<file path="config.mk">
export PLATFORM = ihp-sg13g2
export DESIGN_NAME = pipelined_adder
export DESIGN_NICKNAME = d
export VERILOG_FILES = /design/src/rtl/adder_pkg.sv /design/src/rtl/adder_segment.sv /design/src/rtl/pipelined_adder.sv
export SDC_FILE = /design/constraint.sdc
export NUM_CORES = 1
export LEC_CHECK = 0
export BUFFER_PORTS_ARGS = -buffer_cell sg13g2_buf_2
export CORE_UTILIZATION = 58
export CTS_CLUSTER_SIZE = 8
export DETAILED_ROUTE_END_ITERATION = 10
export GPL_TIMING_DRIVEN = 0
export PLACE_DENSITY = 0.95
export SYNTH_ARGS = -nofsm -noshare
export SYNTH_HDL_FRONTEND = slang
export SYNTH_SLANG_ARGS = --single-unit
</file>
<file path="constraint.sdc">
create_clock -name clk -period 1.86 [get_ports clk]
set_clock_uncertainty 0.1 [all_clocks]
set_input_delay 0.372 -clock clk [delete_from_list [all_inputs] [get_ports clk]]
set_output_delay 0.372 -clock clk [all_outputs]
set_load 0.02 [all_outputs]
</file>
<file path="src/rtl/adder_pkg.sv">
// -----------------------------------------------------------------------------
// adder_pkg
//   Shared elaboration helpers for the pipelined adder slice.
//   - seg_width : carry-chain segment width handled by one pipeline stage
//   - cfg_ok    : legality of a WIDTH/STAGES pair (both >= 1, WIDTH divisible
//                 by STAGES); used by an elaboration-time check in the top
// -----------------------------------------------------------------------------
package adder_pkg;

    function automatic int seg_width(input int width, input int stages);
        return width / stages;
    endfunction

    function automatic bit cfg_ok(input int width, input int stages);
        return (width >= 1) && (stages >= 1) && ((width % stages) == 0);
    endfunction

endpackage

</file>
<file path="src/rtl/adder_segment.sv">
// -----------------------------------------------------------------------------
// adder_segment
//   One SEG-bit combinational full-adder slice of the carry chain.
//   Ports:
//     a, b  [SEG-1:0]  operand bits of this segment
//     cin              carry into the segment
//     sum   [SEG-1:0]  segment sum bits
//     cout             carry out of the segment MSB
// -----------------------------------------------------------------------------
module adder_segment
    import adder_pkg::*;
#(
    parameter int SEG = 4
) (
    input  logic [SEG-1:0] a,
    input  logic [SEG-1:0] b,
    input  logic           cin,
    output logic [SEG-1:0] sum,
    output logic           cout
);

    // One extra bit holds the carry out of the segment.
    logic [SEG:0] total;

    assign total = {1'b0, a} + {1'b0, b} + {{SEG{1'b0}}, cin};
    assign sum   = total[SEG-1:0];
    assign cout  = total[SEG];

endmodule

</file>
<file path="src/rtl/pipelined_adder.sv">
// -----------------------------------------------------------------------------
// pipelined_adder
//   WIDTH-bit unsigned adder with carry-in/carry-out whose carry chain is cut
//   into STAGES registered segments of SEG = WIDTH/STAGES bits. Each stage
//   adds one segment and passes the remaining operand bits plus its carry to
//   the next stage. Valid/ready handshake on both sides; empty stages always
//   accept, so gaps in the input stream collapse. Latency STAGES cycles,
//   throughput one beat per cycle.
//
//   Ports:
//     clk        clock, rising edge
//     reset      asynchronous, active-low reset
//     in_valid   operand beat valid
//     in_ready   block accepts a beat this cycle (combinational from out_ready)
//     in_a/in_b  [WIDTH-1:0] unsigned operands
//     in_cin     carry-in
//     out_valid  result beat valid
//     out_ready  consumer accepts the result
//     out_sum    [WIDTH-1:0] sum
//     out_cout   carry-out of the MSB
//
//   Optional build macro PIPELINED_ADDER_SATURATE_EN: when defined, a final
//   carry of 1 forces out_sum to all ones (out_cout stays 1). The clamp sits
//   after the last stage register, so latency is unchanged.
// -----------------------------------------------------------------------------
module pipelined_adder
    import adder_pkg::*;
#(
    parameter int WIDTH  = 8,
    parameter int STAGES = 2
) (
    input  logic             clk,
    input  logic             reset,
    input  logic             in_valid,
    output logic             in_ready,
    input  logic [WIDTH-1:0] in_a,
    input  logic [WIDTH-1:0] in_b,
    input  logic             in_cin,
    output logic             out_valid,
    input  logic             out_ready,
    output logic [WIDTH-1:0] out_sum,
    output logic             out_cout
);

    localparam int SEG = seg_width(WIDTH, STAGES);

    if (!cfg_ok(WIDTH, STAGES)) begin : g_cfg_check
        $error("pipelined_adder: WIDTH must be >= 1 and divisible by STAGES >= 1");
    end

    // Per-stage payload. sum fills from the top: each stage shifts the
    // previous partial sum down by SEG and inserts its segment at the MSBs,
    // so after STAGES stages the sum is aligned. a_hi/b_hi are shifted the
    // same way so the next segment's operands are always at bits [SEG-1:0].
    typedef struct packed {
        logic [WIDTH-1:0] sum;
        logic [WIDTH-1:0] a_hi;
        logic [WIDTH-1:0] b_hi;
        logic             carry;
    } stage_t;

    logic [STAGES-1:0] valid_reg;
    stage_t            stage_reg  [STAGES];
    stage_t            stage_next [STAGES];
    logic [STAGES:0]   ready;

    // Ready ripples backwards from the consumer; a stage can take a beat if
    // it is empty or its own content is leaving this cycle.
    always_comb begin
        ready         = '0;
        ready[STAGES] = out_ready;
        for (int k = STAGES - 1; k >= 0; k--) begin
            ready[k] = !valid_reg[k] || ready[k+1];
        end
    end

    assign in_ready = ready[0];

    for (genvar gi = 0; gi < STAGES; gi++) begin : g_stage
        logic             up_valid;
        logic [WIDTH-1:0] up_sum;
        logic [WIDTH-1:0] up_a;
        logic [WIDTH-1:0] up_b;
        logic             up_carry;
        logic [SEG-1:0]   seg_sum;
        logic             seg_cout;
        logic [WIDTH+SEG-1:0] sum_cat;

        if (gi == 0) begin : g_first
            assign up_valid = in_valid;
            assign up_sum   = '0;
            assign up_a     = in_a;
            assign up_b     = in_b;
            assign up_carry = in_cin;
        end else begin : g_rest
            assign up_valid = valid_reg[gi-1];
            assign up_sum   = stage_reg[gi-1].sum;
            assign up_a     = stage_reg[gi-1].a_hi;
            assign up_b     = stage_reg[gi-1].b_hi;
            assign up_carry = stage_reg[gi-1].carry;
        end

        adder_segment #(.SEG(SEG)) u_segment (
            .a    (up_a[SEG-1:0]),
            .b    (up_b[SEG-1:0]),
            .cin  (up_carry),
            .sum  (seg_sum),
            .cout (seg_cout)
        );

        assign sum_cat = {seg_sum, up_sum};

        assign stage_next[gi] = '{
            sum:   sum_cat[WIDTH+SEG-1:SEG],
            a_hi:  up_a >> SEG,
            b_hi:  up_b >> SEG,
            carry: seg_cout
        };

        always_ff @(posedge clk or negedge reset) begin
            if (!reset) begin
                valid_reg[gi] <= 1'b0;
                stage_reg[gi] <= '0;
            end else if (ready[gi]) begin
                valid_reg[gi] <= up_valid;
                // Data only moves with a real beat so idle stages stay quiet.
                if (up_valid) begin
                    stage_reg[gi] <= stage_next[gi];
                end
            end
        end
    end

    assign out_valid = valid_reg[STAGES-1];
    assign out_cout  = stage_reg[STAGES-1].carry;

`ifdef PIPELINED_ADDER_SATURATE_EN
    assign out_sum = stage_reg[STAGES-1].carry ? {WIDTH{1'b1}} : stage_reg[STAGES-1].sum;
`else
    assign out_sum = stage_reg[STAGES-1].sum;
`endif

endmodule

</file>
==> summary.md, run 1 <==
| Metric | Value |
|---|---|
| CTS Buf Count | `5` |
| Multi-input gate area | `1119 um2` |
| IO Pins | `32` |
| Dpl ws | `0.06943 ns` |
| Critical path peak fanout | `8` |
| #FFs+latches synth | `24` |
| Cts repair resizes | `0` |
| HPWL Detailed | `3.507 mm` |
| Vias per Instance | `~6.2` |
| Critical Path End Type | `flop` |
| Largest net degree at the start of global routing | `9` |
| Total Wirelength | `4.231 mm` |
| Core Rows | `16` |
| Root Driver | `buf_2` |
| Post-CTS Setup Bufs | `0` |
| Pwr/cell area | `503.1 nW/um2` |
| Cell Area, Placed | `2713 um2` |
| Vias post-DR | `between 1k and 1.5k` |
| Tcrit/Tclk final | `a little under nine tenths` |
| Final max-slew violation count | `0` |
| Maxcap violations | `0` |
| Die Y | `99.07 um` |
| Tmin final | `1.587 ns` |
| Worst-Skew Late Latency | `0.20 ns` |
| Synth top area share | `around half` |
| Clk slew on worst S/H paths | `0.06 ns` |
| Worst Tran Pin Value | `0.3022 ns` |
| Post-synth top flop | `dfrbpq_1` |
| Cts hold-fix bufs | `0` |
| WL Metal4 | `87 um` |
| Initial antenna violation count | `0` |
| CTS tree | `done` |
| WS Path Type | `input port to flop` |
| Ant diodes | `0` |
| Share of cells above drive strength 1 | `roughly a third` |
| GRT Residual Overflow | `0` |
| Synth Warn # | `1` |
| Register area share after synthesis | `49.39%` |
| Nets | `188` |
| Peak supply drop | `5873 uV` |
| Antenna-violating nets left | `0` |
| # H-tree levels | `2` |
| Total track usage | `6.379%` |
| Top post-synthesis cells by area | `dfrbpq_1, mux2_1, xnor2_1, mux2_2, o21ai_1` |
| Starting density of the core | `a little over 60%` |
| Final Hold Viols | `0` |
| TAP cells | `0` |
| Syn Inst Count | `122` |
| Total Neg Setup Slack | `0 ns` |
| Synthesized area | `2380 um2` |
| Via count of the first global-routing pass | `a little over 1k` |
| CP required | `1.84 ns` |
| Crit path launch type | `input port` |
| Fillers | `173` |
| Die width | `~100 um` |
| Leak pwr | `86.48 nW` |
| RSZ-0062 raised after global routing | `no` |
| # clock sinks | `24` |
| Hold slack | `roughly 0.19 ns` |
| Most common library cells after synthesis | `dfrbpq_1, nand2_1, o21ai_1` |
| Register area | `roughly 1200 um2` |
| Total die area | `9814 um2` |
| DR WL Metal3 | `approximately 1.7 mm` |
| Hold Path Class | `flop to flop` |
| Reg2Reg Setup Slack | `0.30 ns` |
| First-pass GRT wire length | `6.616 mm` |
| # setup viols final | `0` |
| Fmax | `630.2 MHz` |
| 1st-pass router iterations | `4` |
| Slew headroom | `87.95%` |
| Core box area | `3832 um2` |
| # DRC | `0` |
| WL/cell | `25.64 um` |
| CP Data Arrival Time | `1.57 ns` |
| Tot Pwr | `roughly 1.4 mW` |
| DR iter-0 viols | `92` |
| Synthesized net count | `143` |
| Most instantiated library cell after synthesis | `dfrbpq_1` |
| Finished Cell Area | `roughly 2800 um2` |
| Layout area overhead | `15.85%` |
| Synth unique cells | `29` |
| Metal2 wire length | `2.480 mm` |
| Outcome | `finished clean` |
| # port buffers | `31` |
| Final WS setup | `0.2733 ns` |
| Syn Area/Cell | `19.51 um2` |
| Max-fanout violation count | `0` |
| Synth area leader | `dfrbpq_1` |
| CTS max path bufs | `2` |
| RD Place Congestion | `0.4924` |
-- worst paths after layout --
path,start,to,cells after the start
max in group asynchronous,reset,g_stage[1].up_valid,3
min in group asynchronous,reset,out_valid,2
worst max register to register,out_valid,g_stage[1].up_a[0],7
worst min-delay path,out_sum[6],out_sum[6],2
worst max-delay path,out_ready,g_stage[1].up_a[0],8
worst min register to register,out_sum[6],out_sum[6],2
-- where the power goes --
group	total, mW	switching, mW	internal (mW)
clock network	0.153	0.0988	0.0538
registers	0.904	0.0585	0.845
logic	0.331	0.167	0.164
total	1.39	0.325	1.06
-- cell usage in the layout, fill, tap and decap left out, drive strengths merged, types with 3 or more instances in the layout --
cell,instances
buf,45
dfrbpq,24
nand2,15
mux2,13
o21ai,11
xnor2,10
nor2,9
a21oi,7
a21o,4
xor2,4
inv,3
nand3,3
nand2b,3
-- per-stage QoR --
| step | std cells | utilization (%) |
|---|---|---|
| 3_3_place_gp | 153 | 69.46 |
| 6_report | 165 | 71.97 |
| 4_1_cts | 165 | 71.97 |
| 2_1_floorplan | 122 | - |
| 5_1_grt | 165 | 71.97 |
| 3_5_place_dp | 160 | 70.79 |
-- layout make-up --
| cell class | instances | share of cell area, % |
|---|---|---|
| sequential | 24 | 42.63 |
| multi-input combinational | 93 | 40.59 |
| timing repair buffer | 38 | 12.04 |
| buffer | 2 | 2.500 |
| clock buffer | 5 | 1.645 |
| inverter | 3 | 0.5921 |
-- layer usage --
metal	up-vias	part of all wire (%)	track usage, %
Metal5	-	0	0
Metal4	0	2.1	0
Metal3	28	39	8.586
Metal2	467	59	18.16
Metal1	531	-	-
-- flip-flops by register name (all words and copies together) (netlist names) --
| signal | cells |
|---|---|
| g_stage.up_a | 4 |
| g_stage.up_b | 4 |
| g_stage.up_carry | 1 |
| g_stage.up_sum | 4 |
| g_stage.up_valid | 1 |
| out_cout | 1 |
| out_sum | 8 |
| out_valid | 1 |
-- kinds of logic after synthesis --
| logic type | count (synthesis) | synth area share (%) |
|---|---|---|
| flops | 24 | 49.39 |
| mux | 13 | 10.29 |
| simple gates | 42 | 17.23 |
| compound gates | 24 | 10.97 |
| buf+inv | 5 | 3.582 |
| xor+xnor | 14 | 8.537 |
-- critical path: stages --
cell      delay [ns]
buf_2           0.07
nand3b_1        0.17
nand2_2         0.08
buf_8           0.09
buf_1           0.26
buf_16          0.15
buf_1           0.18
mux2_1          0.21
(Power assumes the default switching activity.)
==> run 2, diff against run 1 <==
--- a/config.mk
+++ b/config.mk
@@ -6,7 +6,8 @@
 export NUM_CORES = 1
 export LEC_CHECK = 0
 export BUFFER_PORTS_ARGS = -buffer_cell sg13g2_buf_2
-export CORE_UTILIZATION = 58
+export CORE_UTILIZATION = 60
+export CTS_BUF_LIST = sg13g2_buf_8
 export CTS_CLUSTER_SIZE = 8
 export DETAILED_ROUTE_END_ITERATION = 10
 export GPL_TIMING_DRIVEN = 0
==> run 2 against run 1 <==
Total power is 12% higher. Largest power group unchanged. Die area is 2.2% lower. Critical path depth did not move. Global-route usage rose by 0.62 points. Register-to-register slack improved by 0.04 ns.
==> summary.md, run 2 (synthesis results as in run 1) <==
| Metric | Value |
|---|---|
| WL Metal4 | `137 um (+57%)` |
| Crit path launch type | `input port` |
| GRT Residual Overflow | `0 (unchanged)` |
| # DRC | `0 (unchanged)` |
| Fillers | `164 (-5.2%)` |
| Combinational share of power | `21.4% (-2.5 points)` |
| Die width | `97.99 um (-1.1%)` |
| Reg2Reg Setup Slack | `0.34 ns (+0.04 ns)` |
| # port buffers | `31 (unchanged)` |
| HPWL Detailed | `3.446 mm (-1.7%)` |
| Core box area | `3774 um2 (-1.5%)` |
| Tcrit/Tclk final | `86.98% (+1.7 points)` |
| Layout area overhead | `18.90%` |
| Die Y | `97.99 um (-1.1%)` |
| R2R cell count | `7 (unchanged)` |
| Ant diodes | `0 (unchanged)` |
| Most frequent cells in the layout | `buf_2, dfrbpq_1, nand2_1, o21ai_1, xnor2_1` |
| Worst Path Buf+Inv | `5 (unchanged)` |
| Pwr/cell area | `550.9 nW/um2 (+9.5%)` |
| Total die area | `9601 um2 (-2.2%)` |
| Post-CTS Setup Bufs | `0 (unchanged)` |
| Finished Cell Area | `2830 um2 (+2.6%)` |
| Starting density of the core | `63.08% (+0.96 points)` |
| Crit-path cells | `buf_2 -> nand3b_1 -> nand2_2 -> buf_8 -> buf_1 -> buf_16 -> buf_1 -> mux2_1` |
| 1st-pass router iterations | `4 (unchanged)` |
| Most numerous cell on the critical path | `buf_1` |
| Sw Ratio | `22.16% (-1.2 points)` |
| TAP cells | `0 (unchanged)` |
| Hold slack | `0.1853 ns (-0.002227 ns)` |
| CTS Buf Count | `5 (unchanged)` |
| Max incr delay on CP | `0.24 ns (-0.02 ns)` |
| Top cell family by delay on the critical path | `buffers and inverters` |
| Slew headroom | `88.83% (+0.88 points)` |
| Metal2 wire length | `2.553 mm (+2.9%)` |
| Total track usage | `7.001% (+0.62 points)` |
| Register area | `1176 um2 (unchanged)` |
| CTS tree | `done` |
| FF-to-FF End | `g_stage[1].up_a[1]` |
| Clk slew on worst S/H paths | `0.03 ns (-0.03 ns)` |
| Cell-internal power | `1.214 mW (+14%)` |
| DR iter-0 viols | `90 (-2.2%)` |
| WS Path Type | `input port to flop` |
| Worst-Skew Late Latency | `0.14 ns (-0.06 ns)` |
| Hold Path Class | `flop to flop` |
| Seq pwr share | `58.4% (-6.7 points)` |
| Total Wirelength | `4.282 mm (+1.2%)` |
| Critical Path End Type | `flop` |
| Maxcap violations | `0 (unchanged)` |
| CP required | `1.78 ns (-0.06 ns)` |
| IO Pins | `32 (unchanged)` |
| Critical path peak fanout | `8 (unchanged)` |
| RD Place Congestion | `0.4935 (+0.22%)` |
| Leak pwr | `80.34 nW (-7.1%)` |
| CTS max path bufs | `2 (unchanged)` |
| Clock power share | `20.2% (+9.2 points)` |
| # clock sinks | `24 (unchanged)` |
| Vias post-DR | `1,028 (+0.19%)` |
| Crit path to | `g_stage[1].up_a[1]` |
| Largest net degree at the start of global routing | `9 (unchanged)` |
| Final Hold Viols | `0 (unchanged)` |
| Tmin final | `1.618 ns (+0.03113 ns)` |
| Fmax | `618.1 MHz (-1.9%)` |
| Share of cells above drive strength 1 | `33.94% (unchanged)` |
| Worst Tran Pin Value | `0.2800 ns (-0.02217 ns)` |
| DR WL Metal3 | `1.591 mm (-4.3%)` |
| # H-tree levels | `2 (unchanged)` |
| Cts repair resizes | `0 (unchanged)` |
| Worst r2r src | `g_stage[1].up_valid` |
| Antenna-violating nets left | `0 (unchanged)` |
| # setup viols final | `0 (unchanged)` |
| WL/cell | `25.95 um (+1.2%)` |
| Multi-input gate area | `1119 um2 (unchanged)` |
| CP startpoint | `out_ready` |
| Final max-slew violation count | `0 (unchanged)` |
| Max-fanout violation count | `0 (unchanged)` |
| Total Neg Setup Slack | `0 ns (unchanged)` |
| RSZ-0062 raised after global routing | `no` |
| Slowest-stage cell, CP | `buf_1` |
| Psw | `0.3455 mW (+6.5%)` |
| Peak supply drop | `5795 uV (-1.3%)` |
| Core Rows | `16 (unchanged)` |
| First-pass GRT wire length | `6.926 mm (+4.7%)` |
| Cell Area, Placed | `2713 um2 (unchanged)` |
| CP Data Arrival Time | `1.54 ns (-0.03 ns)` |
| Commonest non-fill, non-tap cell in the layout | `buf_2` |
| Initial antenna violation count | `0 (unchanged)` |
| Cts hold-fix bufs | `0 (unchanged)` |
| Root Driver | `buf_8` |
| Nets | `188 (unchanged)` |
| Critical Path Stages | `8 (unchanged)` |
| Via count of the first global-routing pass | `1,036 (unchanged)` |
| Outcome | `finished clean` |
| Largest register FFs | `8 (unchanged)` |
| Vias per Instance | `6.230 (+0.19%)` |
[run 2: worst min path at each step]
stage / startpoint / end / slack (ns) / depth (start not counted)
detailed placement: g_stage[1].up_sum[4] / g_stage[1].up_sum[4] / 0.18 / 2
global route: out_sum[4] / out_sum[4] / 0.21 / 2
global placement: out_sum[6] / out_sum[6] / 0.17 / 2
finish: g_stage[1].up_sum[4] / g_stage[1].up_sum[4] / 0.19 / 2
CTS: g_stage[1].up_sum[4] / g_stage[1].up_sum[4] / 0.18 / 2
floorplan: g_stage[1].up_sum[4] / g_stage[1].up_sum[4] / 0.16 / 2
[run 2: routing by layer]
metal   part of all wire (%)  global-route usage (%)  vias to the layer above
Metal5                     0                       0                        -
Metal4                   3.2                       0                        0
Metal3                    37                   9.168                       28
Metal2                    60                   20.38                      464
Metal1                     -                       -                      536
[run 2: stage by stage]
| stage | setup slack (ns) | power [mW] | utilization [%] | instances |
|---|---|---|---|---|
| after floorplan | 0.6152 | 1.118 | - | 122 |
| after global placement | 0.6345 | 1.225 | 70.53 | 153 |
| after detailed placement | 0.1033 | 1.251 | 71.88 | 160 |
| after CTS | 0.2580 | 1.573 | 75.00 | 165 |
| after global routing | 0.1990 | 1.638 | 75.00 | 165 |
| final | 0.2422 | 1.559 | 75.00 | 165 |
[run 2: layout make-up]
| class | count | share of cell area (%) |
|---|---|---|
| plain buffers | 2 | 2.436 |
| clock buffers | 5 | 4.167 |
| inverters | 3 | 0.5769 |
| multi-input cells | 93 | 39.55 |
| flip-flops and latches | 24 | 41.54 |
| repair buffers | 38 | 11.73 |
[run 2: worst min-delay path, delay by kind of cell (launching register included)]
| family | cells | cell delay, ns |
|---|---|---|
| and+or+nand+nor | 1 | 0.04 |
| AOI/OAI and AO/OA | 1 | 0.04 |
| DFF | 1 | 0.18 |
[run 2: power groups by stage]
stage | clock (mW) | sequential (mW) | combinational, mW
CTS | 0.323 | 0.912 | 0.338
detailed placement | 0 | 0.917 | 0.334
global placement | 0 | 0.909 | 0.317
global route | 0.348 | 0.924 | 0.366
floorplan | 0 | 0.944 | 0.174
finish | 0.314 | 0.911 | 0.334
==> run 3, diff against run 2 <==
--- a/config.mk
+++ b/config.mk
@@ -6,12 +6,14 @@
 export NUM_CORES = 1
 export LEC_CHECK = 0
 export BUFFER_PORTS_ARGS = -buffer_cell sg13g2_buf_2
-export CORE_UTILIZATION = 60
+export CORE_AREA = 18 18 81 84
 export CTS_BUF_LIST = sg13g2_buf_8
 export CTS_CLUSTER_SIZE = 8
 export DETAILED_ROUTE_END_ITERATION = 10
+export DIE_AREA = 0 0 99 102
 export GPL_TIMING_DRIVEN = 0
-export PLACE_DENSITY = 0.95
+export PLACE_DENSITY = 0.94
 export SYNTH_ARGS = -nofsm -noshare
 export SYNTH_HDL_FRONTEND = slang
+export SYNTH_HIERARCHICAL = 1
 export SYNTH_SLANG_ARGS = --single-unit
==> run 3 against run 2 <==
Register-to-register slack better by 0.30 ns. Total power up 2.3%. Maximum frequency up 23%. Worst setup slack better by 0.30 ns. Hold slack better by 0.020 ns. First-iteration DRC count down 74%. Utilization down 10 points. Critical path type unchanged. Largest power group unchanged.
==> summary.md, run 3 <==
| Metric | Value |
|---|---|
| Top cell family by delay on the critical path | `buffers and inverters` |
| RSZ-0062 raised after global routing | `no` |
| TAP cells | `0 (unchanged)` |
| Total Neg Setup Slack | `0 ns (unchanged)` |
| DR WL Metal3 | `1.340 mm (-16%)` |
| Synth unique cells | `20 (-31%)` |
| # setup viols final | `0 (unchanged)` |
| Fillers | `204 (+24%)` |
| GRT Residual Overflow | `0 (unchanged)` |
| WL Metal4 | `32 um (-77%)` |
| Multi-input gate area | `938.0 um2 (-16%)` |
| Synthesized net count | `117 (-18%)` |
| Layout area overhead | `20.52%` |
| Tmin final | `1.320 ns (-0.2982 ns)` |
| Final Core Density | `64.84% (-10 points)` |
| Maxcap violations | `0 (unchanged)` |
| Vias per Instance | `5.572 (-11%)` |
| Largest net degree at the start of global routing | `9 (unchanged)` |
| Synthesized area | `2157 um2 (-9.4%)` |
| Critical path peak fanout | `8 (unchanged)` |
| Worst Path Buf+Inv | `3 (-2)` |
| Slowest-stage cell, CP | `mux2_1` |
| Worst-Skew Late Latency | `0.14 ns (about the same)` |
| CTS Buf Count | `5 (unchanged)` |
| Hold Path Class | `flop to flop` |
| Most common library cells after synthesis | `dfrbpq_1, mux2_1, xnor2_1` |
| WL/cell | `26.08 um (+0.49%)` |
| Clk slew on worst S/H paths | `0.03 ns (about the same)` |
| CTS max path bufs | `2 (unchanged)` |
| Peak supply drop | `4978 uV (-14%)` |
| #FFs+latches synth | `24 (unchanged)` |
| Core Rows | `17 (+1)` |
| Psw | `0.3331 mW (-3.6%)` |
| # DRC | `0 (unchanged)` |
| Synth area leader | `dfrbpq_1` |
| Register area | `1176 um2 (unchanged)` |
| Share of cells above drive strength 1 | `36.23% (+2.3 points)` |
| DR iter-0 viols | `23 (-74%)` |
| Seq pwr share | `58.8% (+0.4 points)` |
| Root Driver | `buf_8` |
| Most frequent cells in the layout | `buf_2, dfrbpq_1, mux2_1, xnor2_1` |
| Syn Area/Cell | `22.47 um2 (+15%)` |
| Initial antenna violation count | `0 (unchanged)` |
| Final max-slew violation count | `0 (unchanged)` |
| Most instantiated library cell after synthesis | `dfrbpq_1` |
| First-pass GRT wire length | `5.738 mm (-17%)` |
| Nets | `161 (-14%)` |
| Total track usage | `5.455% (-1.5 points)` |
| Post-synth top flop | `dfrbpq_1` |
| Outcome | `finished clean` |
| Via count of the first global-routing pass | `846 (-18%)` |
| Vias post-DR | `769 (-25%)` |
| Total Wirelength | `3.599 mm (-16%)` |
| Die Y | `102 um (+4.1%)` |
| CTS tree | `done` |
| Total die area | `10,100 um2 (+5.2%)` |
| 1st-pass router iterations | `6 (+2)` |
| Cell Area, Placed | `2482 um2 (-8.5%)` |
| Slew headroom | `89.78% (+0.94 points)` |
| WS Path Type | `input port to flop` |
| Cell-internal power | `1.262 mW (+4.0%)` |
| Crit-path cells | `buf_2 -> nand3b_1 -> nand2_2 -> buf_8 -> buf_1 -> mux2_1` |
| Synth top area share | `54.50% (+5.1 points)` |
| IO Pins | `32 (unchanged)` |
| # clock sinks | `24 (unchanged)` |
| CP required | `1.78 ns (about the same)` |
| HPWL Detailed | `2.933 mm (-15%)` |
| Antenna-violating nets left | `0 (unchanged)` |
| Fmax | `757.8 MHz (+23%)` |
| Clock power share | `19.8% (-0.4 points)` |
| Combinational share of power | `21.5% (about the same)` |
| Max incr delay on CP | `0.22 ns (-0.02 ns)` |
| Sw Ratio | `20.89% (-1.3 points)` |
| Max-fanout violation count | `0 (unchanged)` |
| Commonest non-fill, non-tap cell in the layout | `buf_2` |
| Metal2 wire length | `2.226 mm (-13%)` |
| Synth Warn # | `5 (+4)` |
| Pwr/cell area | `613.3 nW/um2 (+11%)` |
| # H-tree levels | `2 (unchanged)` |
| # port buffers | `31 (unchanged)` |
| Cts repair resizes | `0 (unchanged)` |
| Final Hold Viols | `0 (unchanged)` |
| Crit path launch type | `input port` |
| Cts hold-fix bufs | `0 (unchanged)` |
| Die width | `99 um (+1.0%)` |
| Syn Inst Count | `96 (-21%)` |
| Largest register FFs | `8 (unchanged)` |
| Tcrit/Tclk final | `70.95% (-16 points)` |
| Core box area | `4010 um2 (+6.2%)` |
| CP Data Arrival Time | `1.24 ns (-0.30 ns)` |
| Post-CTS Setup Bufs | `0 (unchanged)` |
| Leak pwr | `105.5 nW (+31%)` |
| RD Place Congestion | `0.5089 (+3.1%)` |
| Starting density of the core | `53.80% (-9.3 points)` |
| Register area share after synthesis | `54.50% (+5.1 points)` |
| Finished Cell Area | `2600 um2 (-8.1%)` |
| Worst Tran Pin Value | `0.2563 ns (-0.02367 ns)` |
| Top Layer Used | `Metal4` |
| Ant diodes | `0 (unchanged)` |
| Top post-synthesis cells by area | `dfrbpq_1, mux2_1, xnor2_1, mux2_2, xor2_1` |
| Critical Path End Type | `flop` |
[run 3: cell count changes after synthesis, sizes merged, moves of 2 or more]
cell and change:
mux2 +9, a21o -4, o21ai -9, xnor2 +2
nand4 -2, nor4 -2, nand3 -3, nand2 -11
[run 3: kinds of logic after synthesis]
logic type | after synthesis | synth area share (%)
flip-flops | 24 | 54.50
multiplexers | 22 | 18.76
AND/OR/NAND/NOR | 20 | 9.084
XOR/XNOR | 16 | 10.77
AO/OA/AOI/OAI | 10 | 4.875
buffers and inverters | 4 | 2.019
[run 3: cell type report]
class | instances | share of cell area [%]
Buffer | 2 | 1.256
Clock buffer | 5 | 4.536
Inverter | 2 | 0.4187
Multi-Input combinational cell | 68 | 36.08
Sequential cell | 24 | 45.22
Timing Repair Buffer | 37 | 12.49
[run 3: worst paths after layout]
path / start / depth (start not counted) / endpoint / slack, ns
worst max-delay path: out_ready / 6 / g_stage[1].up_a[2] / 0.54
worst min-delay path: g_stage[1].up_valid / 1 / out_valid / 0.21
worst max register to register: g_stage[1].up_valid / 5 / g_stage[1].up_a[2] / 0.64
worst min register to register: g_stage[1].up_valid / 1 / out_valid / 0.21
max in group asynchronous: reset / 3 / out_sum[2] / 0.88
min in group asynchronous: reset / 2 / out_sum[3] / 0.49
[run 3: layer usage]
metal / GRT usage, % / up-vias
Metal1: - / 434
Metal2: 15.61 / 329
Metal3: 7.098 / 6
Metal4: 0 / 0
Metal5: 0 / -
[run 3: power groups by stage]
stage | Sequential (mW) | Clock [mW] | Combinational (mW)
after floorplan | 0.979 | 0 | 0.175
after global placement | 0.938 | 0 | 0.334
after detailed placement | 0.944 | 0 | 0.348
after CTS | 0.939 | 0.321 | 0.350
after global routing | 0.949 | 0.341 | 0.377
final | 0.937 | 0.315 | 0.343
[run 3: through the flow]
stage / power (mW) / hold WS [ns] / worst slack [ns] / cells
detailed placement: 1.291 / 0.1931 / 0.3968 / 133
finish: 1.595 / 0.2056 / 0.5403 / 138
CTS: 1.610 / 0.2020 / 0.5407 / 138
global placement: 1.271 / 0.1824 / 0.6539 / 127
global route: 1.668 / 0.2133 / 0.4759 / 138
floorplan: 1.154 / 0.1735 / 0.6303 / 96
